[config.mk]
export PLATFORM = asap7
export DESIGN_NAME = btn_toggle_pulse
export DESIGN_NICKNAME = d
export VERILOG_FILES = /design/src/rtl/btn_toggle_pulse.sv
export SDC_FILE = /design/constraint.sdc
export NUM_CORES = 1
export LEC_CHECK = 0
export ABC_AREA = 0
export ABC_CLOCK_PERIOD_IN_PS = 216
export BUFFER_PORTS_ARGS = -buffer_cell BUFx2_ASAP7_75t_R
export CORE_UTILIZATION = 60
export CORNER = BC
export CTS_BUF_LIST = BUFx8_ASAP7_75t_R
export CTS_CLUSTER_DIAMETER = 30
export DETAILED_ROUTE_END_ITERATION = 12
export GPL_TIMING_DRIVEN = 0
export PLACE_DENSITY = 0.82
export SYNTH_ARGS = -nofsm -noshare
export SYNTH_HDL_FRONTEND = slang
export SYNTH_SLANG_ARGS = --single-unit
export TNS_END_PERCENT = 5
[constraint.sdc]
# times in ps, capacitances in fF
create_clock -name clk -period 216 [get_ports clk]
set_input_delay 43.2 -clock clk [delete_from_list [all_inputs] [get_ports clk]]
set_output_delay 43.2 -clock clk [all_outputs]
set_load 5 [all_outputs]
[src/rtl/btn_toggle_pulse.sv]
// Push-button conditioner: two-flop synchronizer, debounce FSM with a saturating
// qualification counter, and registered press (toggle) / release pulses.
module btn_toggle_pulse #(
   parameter int DEBOUNCE_CYCLES = 50000,
   parameter int CNT_W           = 16
) (
   input  logic clk,
   input  logic n_rst,
   input  logic btn_in,
   output logic btn_level,
   output logic t_pulse,
   output logic rel_pulse
);

   typedef enum logic [1:0] {
      IDLE      = 2'd0,
      WAIT_HIGH = 2'd1,
      PRESSED   = 2'd2,
      WAIT_LOW  = 2'd3
   } state_t;

   localparam logic [CNT_W-1:0] CNT_LAST = CNT_W'(DEBOUNCE_CYCLES - 1);
   localparam logic [CNT_W-1:0] CNT_ZERO = '0;
   localparam logic [CNT_W-1:0] CNT_ONE  = CNT_W'(1);

   logic             s1_r;
   logic             s2_r;
   state_t           state_r;
   logic [CNT_W-1:0] cnt_r;

   // Bring the asynchronous button into the clock domain.
   always_ff @(posedge clk or negedge n_rst) begin
      if (!n_rst) begin
         s1_r <= 1'b0;
         s2_r <= 1'b0;
      end else begin
         s1_r <= btn_in;
         s2_r <= s1_r;
      end
   end

   // Debounce FSM; pulses default low every cycle so they last exactly one cycle.
   always_ff @(posedge clk or negedge n_rst) begin
      if (!n_rst) begin
         state_r   <= IDLE;
         cnt_r     <= CNT_ZERO;
         btn_level <= 1'b0;
         t_pulse   <= 1'b0;
         rel_pulse <= 1'b0;
      end else begin
         t_pulse   <= 1'b0;
         rel_pulse <= 1'b0;
         case (state_r)
            IDLE: begin
               btn_level <= 1'b0;
               if (s2_r) begin
                  state_r <= WAIT_HIGH;
                  cnt_r   <= CNT_ONE;
               end else begin
                  cnt_r   <= CNT_ZERO;
               end
            end
            WAIT_HIGH: begin
               if (!s2_r) begin
                  state_r <= IDLE;
                  cnt_r   <= CNT_ZERO;
               end else if (cnt_r == CNT_LAST) begin
                  state_r   <= PRESSED;
                  cnt_r     <= CNT_ZERO;
                  btn_level <= 1'b1;
                  t_pulse   <= 1'b1;
               end else begin
                  cnt_r <= cnt_r + CNT_ONE;
               end
            end
            PRESSED: begin
               btn_level <= 1'b1;
               if (!s2_r) begin
                  state_r <= WAIT_LOW;
                  cnt_r   <= CNT_ONE;
               end else begin
                  cnt_r   <= CNT_ZERO;
               end
            end
            WAIT_LOW: begin
               if (s2_r) begin
                  state_r <= PRESSED;
                  cnt_r   <= CNT_ZERO;
               end else if (cnt_r == CNT_LAST) begin
                  state_r   <= IDLE;
                  cnt_r     <= CNT_ZERO;
                  btn_level <= 1'b0;
                  rel_pulse <= 1'b1;
               end else begin
                  cnt_r <= cnt_r + CNT_ONE;
               end
            end
            default: begin
               state_r   <= IDLE;
               cnt_r     <= CNT_ZERO;
               btn_level <= 1'b0;
            end
         endcase
      end
   end

endmodule

# Word-level counts from Yosys, hierarchy flattened
# Index checks and enable logic that the tools add are counted.
dict set report totals {
  ff_bits 23
  elab_cells 46
  output_inout_bits 3
  inputBits 3
}
dict set report op_classes {
  n_addsub 1
  mux 23
  eq_ne 12
  reduce_logical 3
}
# cell n
set ops {}
lappend ops {{16-bit case mux with 4 select lines} 1}
lappend ops {{16-bit two-way mux} 3}
lappend ops {{16-bit by 1-bit adder with 16-bit output (second input constant)} 1}
lappend ops {{16-bit == test (second input constant)} 1}
lappend ops {{2-bit two-way mux} 6}
lappend ops {{2-bit inequality test (second input constant)} 6}
lappend ops {{1-bit two-way mux} 11}
lappend ops {{2-bit case mux with 4 select lines} 1}
lappend ops {{4-bit AND reduction} 2}
lappend ops {{3-bit inequality test (second input constant)} 2}
lappend ops {{2-bit == test (second input constant)} 2}
lappend ops {{1-bit case mux with 4 select lines} 1}
lappend ops {{2-bit by 1-bit == test with 1-bit output (second input constant)} 1}
lappend ops {{2-bit zero test} 1}

# Logic depth before layout (Yosys ltp)
# Gate-level depths: netlist (run 1).
dict set report depth {
  word_depth 4
  depth_mapped 6
  ltp_nobuf 4
}

# Worst setup path after synthesis (run 1)
# OpenSTA, ideal clock, no wires.
dict set report synth_path {
  path_type {reg2reg}
  from {register cnt_r[0]}
  to {register cnt_r[13]}
  t_required_ps 211.0
  slack_ps 14.1
  path_stages_with_launch 6
  path_buffers 1
  synth_period_minus_slack_ps 201.9
  arrival_time_ps 196.9
  setup_time_ps 5.0
  cell_sequence {DFFASRHQNx1 OR4x2 OR5x1 OA211x2 BUFx6f AND2x2}
}
dict set report synth_between {
  elab_chain_len 4
  word_cells_on_any_way 6
  classes_between {add/sub (1); eq/ne (1); mux (4)}
}
# item line
set synth_lines {}
lappend synth_lines {{from (decl)} 29} ;# logic [CNT_W-1:0] cnt_r;
lappend synth_lines {{from (signal assigned)} 73} ;# cnt_r <= cnt_r + CNT_ONE;
lappend synth_lines {{from (signal assigned)} 95} ;# cnt_r <= cnt_r + CNT_ONE;
lappend synth_lines {{16-bit by 1-bit adder with 16-bit output / 16-bit == test (equally long branches)} --}
lappend synth_lines {{16-bit two-way mux (*)} {67, 89}}
lappend synth_lines {{16-bit two-way mux (on tied branches)} {86, 64}}
lappend synth_lines {{16-bit case mux with 4 select lines (*)} 53} ;# case (state_r)
# Mark *: on every way between the ends. The rest lies on a longest branch, timed or not.
# A chain may end at the register's enable or synchronous reset.

# Worst setup path in the final report (run 1)
dict set report layout_path {
  from {register cnt_r[0]}
  to {register cnt_r[8]}
}
# Same word-level chain as after synthesis.

==> flow_summary.json, run 1 <==
{
  "dp_hpwl_um": 165.8,
  "power_mw": 0.2352,
  "path_class": "reg2reg",
  "grt_pass1_wl_um": 403,
  "finalMaxSlewViolations": 0,
  "cts_tree": "done",
  "critPathSlowestCell": "DFFASRHQNx1",
  "core_area_um2": 24.93,
  "totalWireLength_um": 230,
  "yosysWarnings": 1,
  "cp_max_fo": 8,
  "ir_drop_uv": 6612,
  "rsz0062_at_grt": "false",
  "power_leakage_nw": 8.409,
  "ys.flop_type": "DFFASRHQNx1",
  "synthXorXnorAreaFrac_pct": 4.968,
  "wire_per_inst_um": 1.337,
  "cts_buffers": 3,
  "rows": 18,
  "synth_comb_area_leader": "simple AND/OR/NAND/NOR gates",
  "yosysSeqAreaShare_pct": 54.02,
  "gp_routability_congestion": 0.5005,
  "dieArea_um2": 51.64,
  "outcome": "finished clean",
  "dr.pass1.iters": 2,
  "drcViolationCount": 0,
  "cts_max_path_buffers": 2,
  "fin_crit_sh_pct": 96.29,
  "crit_family": "simple AND/OR/NAND/NOR gates",
  "cts-root-buf": "BUFx8",
  "diodes": 0,
  "cts.reportedPaths.clkPinSlew_ps": 12,
  "setup_viol": 0,
  "vias_per_cell": 5.907,
  "start_kind": "flop",
  "required_ps": 237,
  "drv_cap": 0,
  "critPathArrivalTime_ps": 229,
  "tightest_slew_ps": 72.23,
  "clock.fmax_mhz": 4808,
  "vias": 1016,
  "clkSinkCount": 23,
  "nNetsFinal": 140,
  "yosys.area_share.simple_pct": 25.29,
  "start_util_pct": 64.74,
  "wl_m4_um": 22,
  "ys_ff_latch": 23,
  "worstPathBufferInverterCount": 2,
  "m2Wirelength_um": 86,
  "synthAdderAreaFrac_pct": 0,
  "fin_area_um2": 19.44,
  "synth-compound-area-share_pct": 10.66,
  "cp_slowest_stage_delay_ps": 54,
  "area_growth_pct": 20.42,
  "grt_pass1_vias": 932,
  "fillers": 123,
  "post-route-min-period_ps": 208.0,
  "io_buffers": 5,
  "synth_cell_types": 22,
  "grt_max_degree": 24,
  "relSlewSlack_pct": 77.43,
  "crit_path_end_kind": "flop",
  "htreeDepth": 1,
  "hold_viol": 0,
  "synthCells": 101,
  "ios": 6,
  "syn_area_um2": 16.14,
  "clk_latency_ps": 34,
  "syn-mean-instance-area_um2": 0.1598,
  "worstPathCellList": "OR5x1 -> BUFx2 -> OR2x2 -> BUFx2 -> XOR2x2 -> AND2x2",
  "die_w_um": 7.186,
  "die_h_um": 7.186,
  "drt_iter0_markers": 9,
  "clock-skew-final_ps": 1.546,
  "dr_wl_m3_um": 118,
  "timing.critical_path.mode_cell": "BUFx2",
  "drive_gt1_share_pct": 27.21,
  "track_usage_pct": 6.075,
  "async_flop_share_pct": 100.0,
  "placed_area_um2": 18.52,
  "setup_tns_ps": 0,
  "p_per_area_nw_per_um2": 12100,
  "ant_nets": 0,
  "overflow": 0,
  "hold_class": "in2reg"
}
worst register-to-register path: cells and delay by family (launching register included):
family | cells | stage delay (ps)
simple gates | 3 | 71
flops | 1 | 54
buf+inv | 2 | 43
xor+xnor | 1 | 28
cell usage in the layout, fill, tap and decap left out, types with 4 or more instances in the layout:
cell         instances
AND3x1              10
INVx1               12
BUFx3                4
OA211x2              5
BUFx2                7
XOR2x2               4
TIEHIx1             23
AND2x2               5
DFFASRHQNx1         23
OR3x1                7
NAND2x1              7
OAI21x1              7
OR5x1                4
flip-flops by register name, indices dropped and copies added, names as in the netlist:
name,cells
cnt_r,16
state_r,2
btn_level,1
rel_pulse,1
s1_r,1
s2_r,1
t_pulse,1
per-layer routing:
layer | global-route usage, % | vias to the layer above | part of all wire, %
M7 | 0 | - | 0
M6 | 0 | 0 | 0
M5 | 2.010 | 0 | 1.3
M4 | 1.885 | 8 | 9.6
M3 | 12.18 | 54 | 51
M2 | 13.70 | 561 | 37
M1 | - | 393 | -
logic make-up (layout without fill, tap and decap cells):
logic type,count (synthesis),after routing
and+or+nand+nor,43,43
DFF,23,23
AOI/OAI and AO/OA,15,15
buffers and inverters,14,27
xor gates and xnor gates,5,5
other,1,23
path summary, 6_finish.rpt:
kind	startpoint	end	slack (ps)	cells past startpoint
min in group asynchronous	n_rst	btn_level	18	1
max	cnt_r[0]	cnt_r[8]	8	6
max in group asynchronous	n_rst	state_r[1]	183	1
max reg2reg	cnt_r[0]	cnt_r[8]	8	6
min reg2reg	s1_r	s2_r	32	1
min	btn_in	s1_r	7	1
cell type report:
class,instances,area [µm²],share of cell area [%]
Sequential cell,23,8.719,44.86
Multi-Input combinational cell,63,6.605,33.98
Tap cell,36,1.050,5.401
Tie cell,23,1.006,5.176
Timing Repair Buffer,9,0.7144,3.676
Clock buffer,3,0.5249,2.701
Inverter,11,0.4811,2.476
Buffer,3,0.2916,1.500
Clock inverter,1,0.04374,0.2251
synthesized netlist by cell type (2+ instances only):
| library cell | instances | area, µm² |
|---|---|---|
| BUFx2 | 2 | 0.1458 |
| AND2x2 | 5 | 0.4374 |
| OR3x1 | 7 | 0.6124 |
| INVx1 | 11 | 0.4811 |
| OR4x1 | 2 | 0.2041 |
| AND3x1 | 10 | 0.8748 |
| OR4x2 | 2 | 0.2333 |
| OA211x2 | 5 | 0.5832 |
| OAI21x1 | 7 | 0.8165 |
| NOR2x1 | 2 | 0.1750 |
| DFFASRHQNx1 | 23 | 8.719 |
| OR5x1 | 4 | 0.4666 |
| XOR2x2 | 4 | 0.6415 |
| NAND2x1 | 7 | 0.6124 |
| OR2x2 | 2 | 0.1750 |
| OA21x2 | 2 | 0.2041 |
metrics by stage:
step           setup slack [ps]  hold WS (ps)  cells  util [%]
2_1_floorplan             14.10         26.30    123         -
3_3_place_gp              2.978         31.08    164     74.27
3_5_place_dp              3.329         31.80    164     74.27
4_1_cts                   1.711         7.333    168     76.55
5_1_grt                   4.286         6.371    172     77.95
6_report                  8.020         7.096    172     77.95
report_power, final:
part / internal [mW] / switching, mW / total, mW
sequential: 0.0978 / 0.00307 / 0.101
combinational: 0.00912 / 0.0131 / 0.0223
clock: 0.0642 / 0.0478 / 0.112
timing repair:
item | in CTS | in global routing
endpoints found under the setup margin | 0 | 11
hold buffers | 0 | 0
resized for setup | 0 | 0
setup buffers | 0 | 4
Note: power is estimated with default switching activity, not from simulation.
==> run 2, diff against run 1 <==
--- a/config.mk
+++ b/config.mk
@@ -8,13 +8,13 @@
 export ABC_AREA = 0
 export ABC_CLOCK_PERIOD_IN_PS = 216
 export BUFFER_PORTS_ARGS = -buffer_cell BUFx2_ASAP7_75t_R
-export CORE_UTILIZATION = 60
+export CORE_UTILIZATION = 45
 export CORNER = BC
 export CTS_BUF_LIST = BUFx8_ASAP7_75t_R
 export CTS_CLUSTER_DIAMETER = 30
 export DETAILED_ROUTE_END_ITERATION = 12
 export GPL_TIMING_DRIVEN = 0
-export PLACE_DENSITY = 0.82
+export PLACE_DENSITY = 0.66
 export SYNTH_ARGS = -nofsm -noshare
 export SYNTH_HDL_FRONTEND = slang
 export SYNTH_SLANG_ARGS = --single-unit
==> run 2 against run 1 <==
  * Sequential share of layout area fell by 0.30 points
  * Register-to-register slack barely moved
  * Via count fell by 1.1%
  * Critical path type unchanged
  * Critical path depth fell by 1
  * First-iteration DRC count rose to 3.1 times the previous value
  * Worst setup slack got worse by 0.67 ps
  * Count of clock-buffer cells in the layout did not move
  * Combinational power barely moved
  * Utilization fell by 20 points
  * Maximum frequency fell by 0.32%
  * Design area rose by 0.68%
  * Largest cell class unchanged
  * Clock power rose by 7%
==> flow_summary.json, run 2 (synthesis gave the netlist of run 1 again) <==
{
  "ctsHoldBuffers": 0,
  "fin_cells": 177,
  "final_cell_mix": "DFFASRHQNx1, TIEHIx1, INVx1",
  "drt_iter0_markers": 28,
  "start_kind": "flop",
  "grt_pass1_wl_um": 414,
  "cts-root-buf": "BUFx8",
  "wire_per_inst_um": 1.339,
  "hold_class": "in2reg",
  "hold_viol": 0,
  "totalWireLength_um": 237,
  "clock-skew-final_ps": 2.152,
  "drcViolationCount": 0,
  "required_ps": 248,
  "cts_tree": "done",
  "grt_pass1_vias": 928,
  "vias": 1005,
  "start_util_pct": 47.92,
  "worstPathCellList": "OR4x2 -> OR5x1 -> OA211x2 -> BUFx6f -> AND2x2",
  "cp_slowest_stage_delay_ps": 52,
  "post-route-min-period_ps": 208.6,
  "cts.reportedPaths.clkPinSlew_ps": 14,
  "overflow": 0,
  "outcome": "finished clean",
  "tightest_slew_ps": 73.62,
  "dieArea_um2": 63.81,
  "finalMaxSlewViolations": 0,
  "p_per_area_nw_per_um2": 12400,
  "relSlewSlack_pct": 76.99,
  "clkSinkCount": 23,
  "diodes": 0,
  "io_buffers": 5,
  "setup_viol": 0,
  "worstPathBufferInverterCount": 1,
  "critPathSlowestCell": "DFFASRHQNx1",
  "track_usage_pct": 4.862,
  "rsz0062_at_grt": "false",
  "die_w_um": 7.988,
  "dp.cells": 170,
  "dr.pass1.iters": 2,
  "vias_per_cell": 5.678,
  "largest_reg_flops": 16,
  "cp_max_fo": 10,
  "core_area_um2": 33.68,
  "ios": 6,
  "regMostFlops": "cnt_r",
  "crit_path_end_kind": "flop",
  "cts_buffers": 3,
  "ant_nets": 0,
  "critPathArrivalTime_ps": 241,
  "cts_max_path_buffers": 2,
  "grt_max_degree": 24,
  "drv_cap": 0,
  "dp_hpwl_um": 170.4,
  "fillers": 186,
  "die_h_um": 7.988,
  "crit_family": "simple AND/OR/NAND/NOR gates",
  "area_growth_pct": 21.23,
  "htreeDepth": 1,
  "nNetsFinal": 139,
  "rows": 21,
  "clk_latency_ps": 35,
  "cts_resized": 0,
  "setup_tns_ps": 0,
  "reg_top3": "cnt_r (16), state_r (2)",
  "clock.fmax_mhz": 4793,
  "fin_crit_sh_pct": 96.60,
  "gp_routability_congestion": 0.4875,
  "ir_drop_uv": 3481,
  "path_class": "reg2reg",
  "drive_gt1_share_pct": 27.41,
  "power_leakage_nw": 8.385
}
## run 2: cell type report
class	count	area (µm²)	area share, %
clock inverter	1	0.08748	0.4471
timing repair buffer	8	0.6269	3.204
inverter	11	0.4811	2.459
tap	42	1.225	6.259
sequential	23	8.719	44.56
multi-input combinational	63	6.605	33.76
buffer	3	0.2916	1.490
clock buffer	3	0.5249	2.683
tie	23	1.006	5.142
## run 2: per-stage QoR
step | utilization (%) | instance area [µm²] | power (mW) | hold WS [ps] | setup slack, ps
after floorplan | - | 17.10 | 0.1171 | 26.30 | 14.10
after global placement | 55.50 | 18.69 | 0.1226 | 30.88 | 2.205
after detailed placement | 55.50 | 18.69 | 0.1228 | 31.40 | 2.009
after CTS | 57.58 | 19.39 | 0.2439 | 6.174 | 4.267
after global routing | 58.10 | 19.57 | 0.2496 | 5.542 | 2.508
final | 58.10 | 19.57 | 0.2426 | 6.089 | 7.352
## run 2: final timing paths
check,from,end,slack [ps],depth (start not counted)
min in group asynchronous,n_rst,rel_pulse,17,1
worst max-delay path,cnt_r[2],cnt_r[5],7,5
max in group asynchronous,n_rst,cnt_r[12],184,1
worst max register to register,cnt_r[2],cnt_r[5],7,5
worst min register to register,s1_r,s2_r,31,1
worst min-delay path,btn_in,s1_r,6,1
## run 2: per-layer routing
layer	GRT usage [%]	wire length, µm
M2	10.89	97
M3	9.893	119
M4	1.141	15
M5	1.859	5
M6	0	0
M7	0	0
## run 2: report_power, final
group / internal, mW / total [mW] / switching, mW
sequential: 0.0977 / 0.100 / 0.00257
combinational: 0.00854 / 0.0220 / 0.0134
clock: 0.0660 / 0.120 / 0.0544
total: 0.172 / 0.243 / 0.0704
## run 2: timing repair
item                                    in CTS  in global routing
setup buffers                                1                  2
endpoints found under the hold margin        0                  0
endpoints found under the setup margin       3                  4
==> run 3, diff against run 2 <==
--- a/config.mk
+++ b/config.mk
@@ -6,7 +6,7 @@
 export NUM_CORES = 1
 export LEC_CHECK = 0
 export ABC_AREA = 0
-export ABC_CLOCK_PERIOD_IN_PS = 216
+export ABC_CLOCK_PERIOD_IN_PS = 250
 export BUFFER_PORTS_ARGS = -buffer_cell BUFx2_ASAP7_75t_R
 export CORE_UTILIZATION = 45
 export CORNER = BC
@@ -14,6 +14,7 @@
 export CTS_CLUSTER_DIAMETER = 30
 export DETAILED_ROUTE_END_ITERATION = 12
 export GPL_TIMING_DRIVEN = 0
+export MAX_ROUTING_LAYER = M5
 export PLACE_DENSITY = 0.66
 export SYNTH_ARGS = -nofsm -noshare
 export SYNTH_HDL_FRONTEND = slang
==> constraint.sdc (replaced) <==
# times in ps, capacitances in fF
create_clock -name clk -period 250 [get_ports clk]
set_input_delay 50 -clock clk [delete_from_list [all_inputs] [get_ports clk]]
set_output_delay 50 -clock clk [all_outputs]
set_load 5 [all_outputs]
==> run 3 against run 2 <==
  * Worst setup slack better by 26 ps
  * Die area unchanged
  * Critical endpoint is now cnt_r[1]
  * Clock power decreased by 13%
  * Sequential power decreased by 13%
  * Largest power group unchanged
  * Clock skew up 0.056 ps
  * First-iteration DRC count increased by 14%
  * Global-route usage increased by 1.4 points
==> flow_summary.json, run 3 (synthesis gave the netlist of run 1 again) <==
{
  "outcome": "finished clean",
  "post-route-min-period_ps": 216.9,
  "ant_nets": 0,
  "core_area_um2": 33.68,
  "rows": 21,
  "setup_viol": 0,
  "wire_per_inst_um": 1.351,
  "drt_iter0_markers": 32,
  "io_buffers": 5,
  "overflow": 0,
  "clock.fmax_mhz": 4611,
  "drv_cap": 0,
  "drcViolationCount": 0,
  "htreeDepth": 1,
  "ir_drop_uv": 2949,
  "nNetsFinal": 136,
  "cts_tree": "done",
  "placed_area_um2": 18.69,
  "fin_crit_sh_pct": 86.76,
  "largest_reg_flops": 16,
  "area_growth_pct": 19.60,
  "vias_per_cell": 5.638,
  "grt_pass1_wl_um": 409,
  "grt_max_degree": 24,
  "p_per_area_nw_per_um2": 10760,
  "critPathArrivalTime_ps": 248,
  "die_w_um": 7.988,
  "postCtsSetupBuffers": 0,
  "crit_path_end_kind": "flop",
  "required_ps": 281,
  "clock-skew-final_ps": 2.208,
  "clk_latency_ps": 35,
  "finalMaxSlewViolations": 0,
  "start_kind": "flop",
  "cts_resized": 0,
  "hold_viol": 0,
  "r2r_slack_ps": 33,
  "hold_class": "in2reg",
  "cp_max_fo": 10,
  "totalWireLength_um": 235,
  "setup_tns_ps": 0,
  "power_leakage_nw": 8.059,
  "diodes": 0,
  "rsz0062_at_grt": "false",
  "die_h_um": 7.988,
  "relSlewSlack_pct": 77.31,
  "regMostFlops": "cnt_r",
  "start_util_pct": 47.92,
  "cts_max_path_buffers": 2,
  "track_usage_pct": 6.260,
  "cts_buffers": 3,
  "dp_hpwl_um": 170.4,
  "fin_area_um2": 19.30,
  "path_class": "reg2reg",
  "cts.reportedPaths.clkPinSlew_ps": 14,
  "clkSinkCount": 23,
  "tightest_slew_ps": 72.62,
  "ctsHoldBuffers": 0,
  "cts-root-buf": "BUFx8",
  "drive_gt1_share_pct": 25.76,
  "ios": 6,
  "reg_top3": "cnt_r (16), state_r (2)",
  "vias": 981,
  "gp_routability_congestion": 0.4884,
  "final_cell_mix": "DFFASRHQNx1, TIEHIx1, INVx1",
  "dieArea_um2": 63.81,
  "dr.pass1.iters": 2,
  "grt_pass1_vias": 910
}
## run 3: cell types whose count changed in the layout (fill, tap and decap cells not counted)
cell	change
BUFx3	-3
## run 3: power breakdown
part / switching, mW / leakage [nW] / internal, mW / total (mW)
Combinational: 0.0107 / 5.16 / 0.00611 / 0.0168
Clock: 0.0467 / 0.522 / 0.0570 / 0.104
Sequential: 0.00287 / 2.37 / 0.0844 / 0.0873
Total: 0.0603 / 8.06 / 0.148 / 0.208
## run 3: cell type report
class	instances	area [µm²]
Buffer	3	0.2916
Tie cell	23	1.006
Fill cell	188	14.38
Clock inverter	1	0.08748
Tap cell	42	1.225
Sequential cell	23	8.719
Inverter	11	0.4811
Clock buffer	3	0.5249
Timing Repair Buffer	5	0.3645
Multi-Input combinational cell	63	6.605
## run 3: stage by stage
| stage | utilization, % | setup slack, ps | power [mW] | hold slack, ps | instances |
|---|---|---|---|---|---|
| final | 57.32 | 33.11 | 0.2078 | 12.85 | 174 |
| after global routing | 57.32 | 28.80 | 0.2140 | 12.33 | 174 |
| after CTS | 57.32 | 33.92 | 0.2100 | 12.95 | 174 |
| after detailed placement | 55.50 | 35.96 | 0.1061 | 31.41 | 170 |
| after global placement | 55.50 | 36.16 | 0.1060 | 30.89 | 170 |
| after floorplan | - | 48.10 | 0.1012 | 30.83 | 123 |
## run 3: worst max-delay path: stages, from the launching register on
cell         delay, ps
DFFASRHQNx1         57
OR4x2               40
OR5x1               45
OA211x2             34
BUFx6f              19
AND2x2              16
## run 3: worst paths after layout
kind                                from         to  depth (start not counted)
max in group asynchronous          n_rst  cnt_r[12]                          1
worst min-delay path              btn_in       s1_r                          1
worst max register to register  cnt_r[0]   cnt_r[1]                          5
worst min register to register      s1_r       s2_r                          1
worst max-delay path            cnt_r[0]   cnt_r[1]                          5
min in group asynchronous          n_rst  rel_pulse                          1
## run 3: metal layers
metal  GRT usage (%)  up-vias  routed length, µm
M7                 -        -                  0
M2             10.66      551                 97
M5             1.793        0                  5
M1                 -      385                  -
M4             1.141        6                 15
M3             9.795       39                118
M6                 -        0                  0
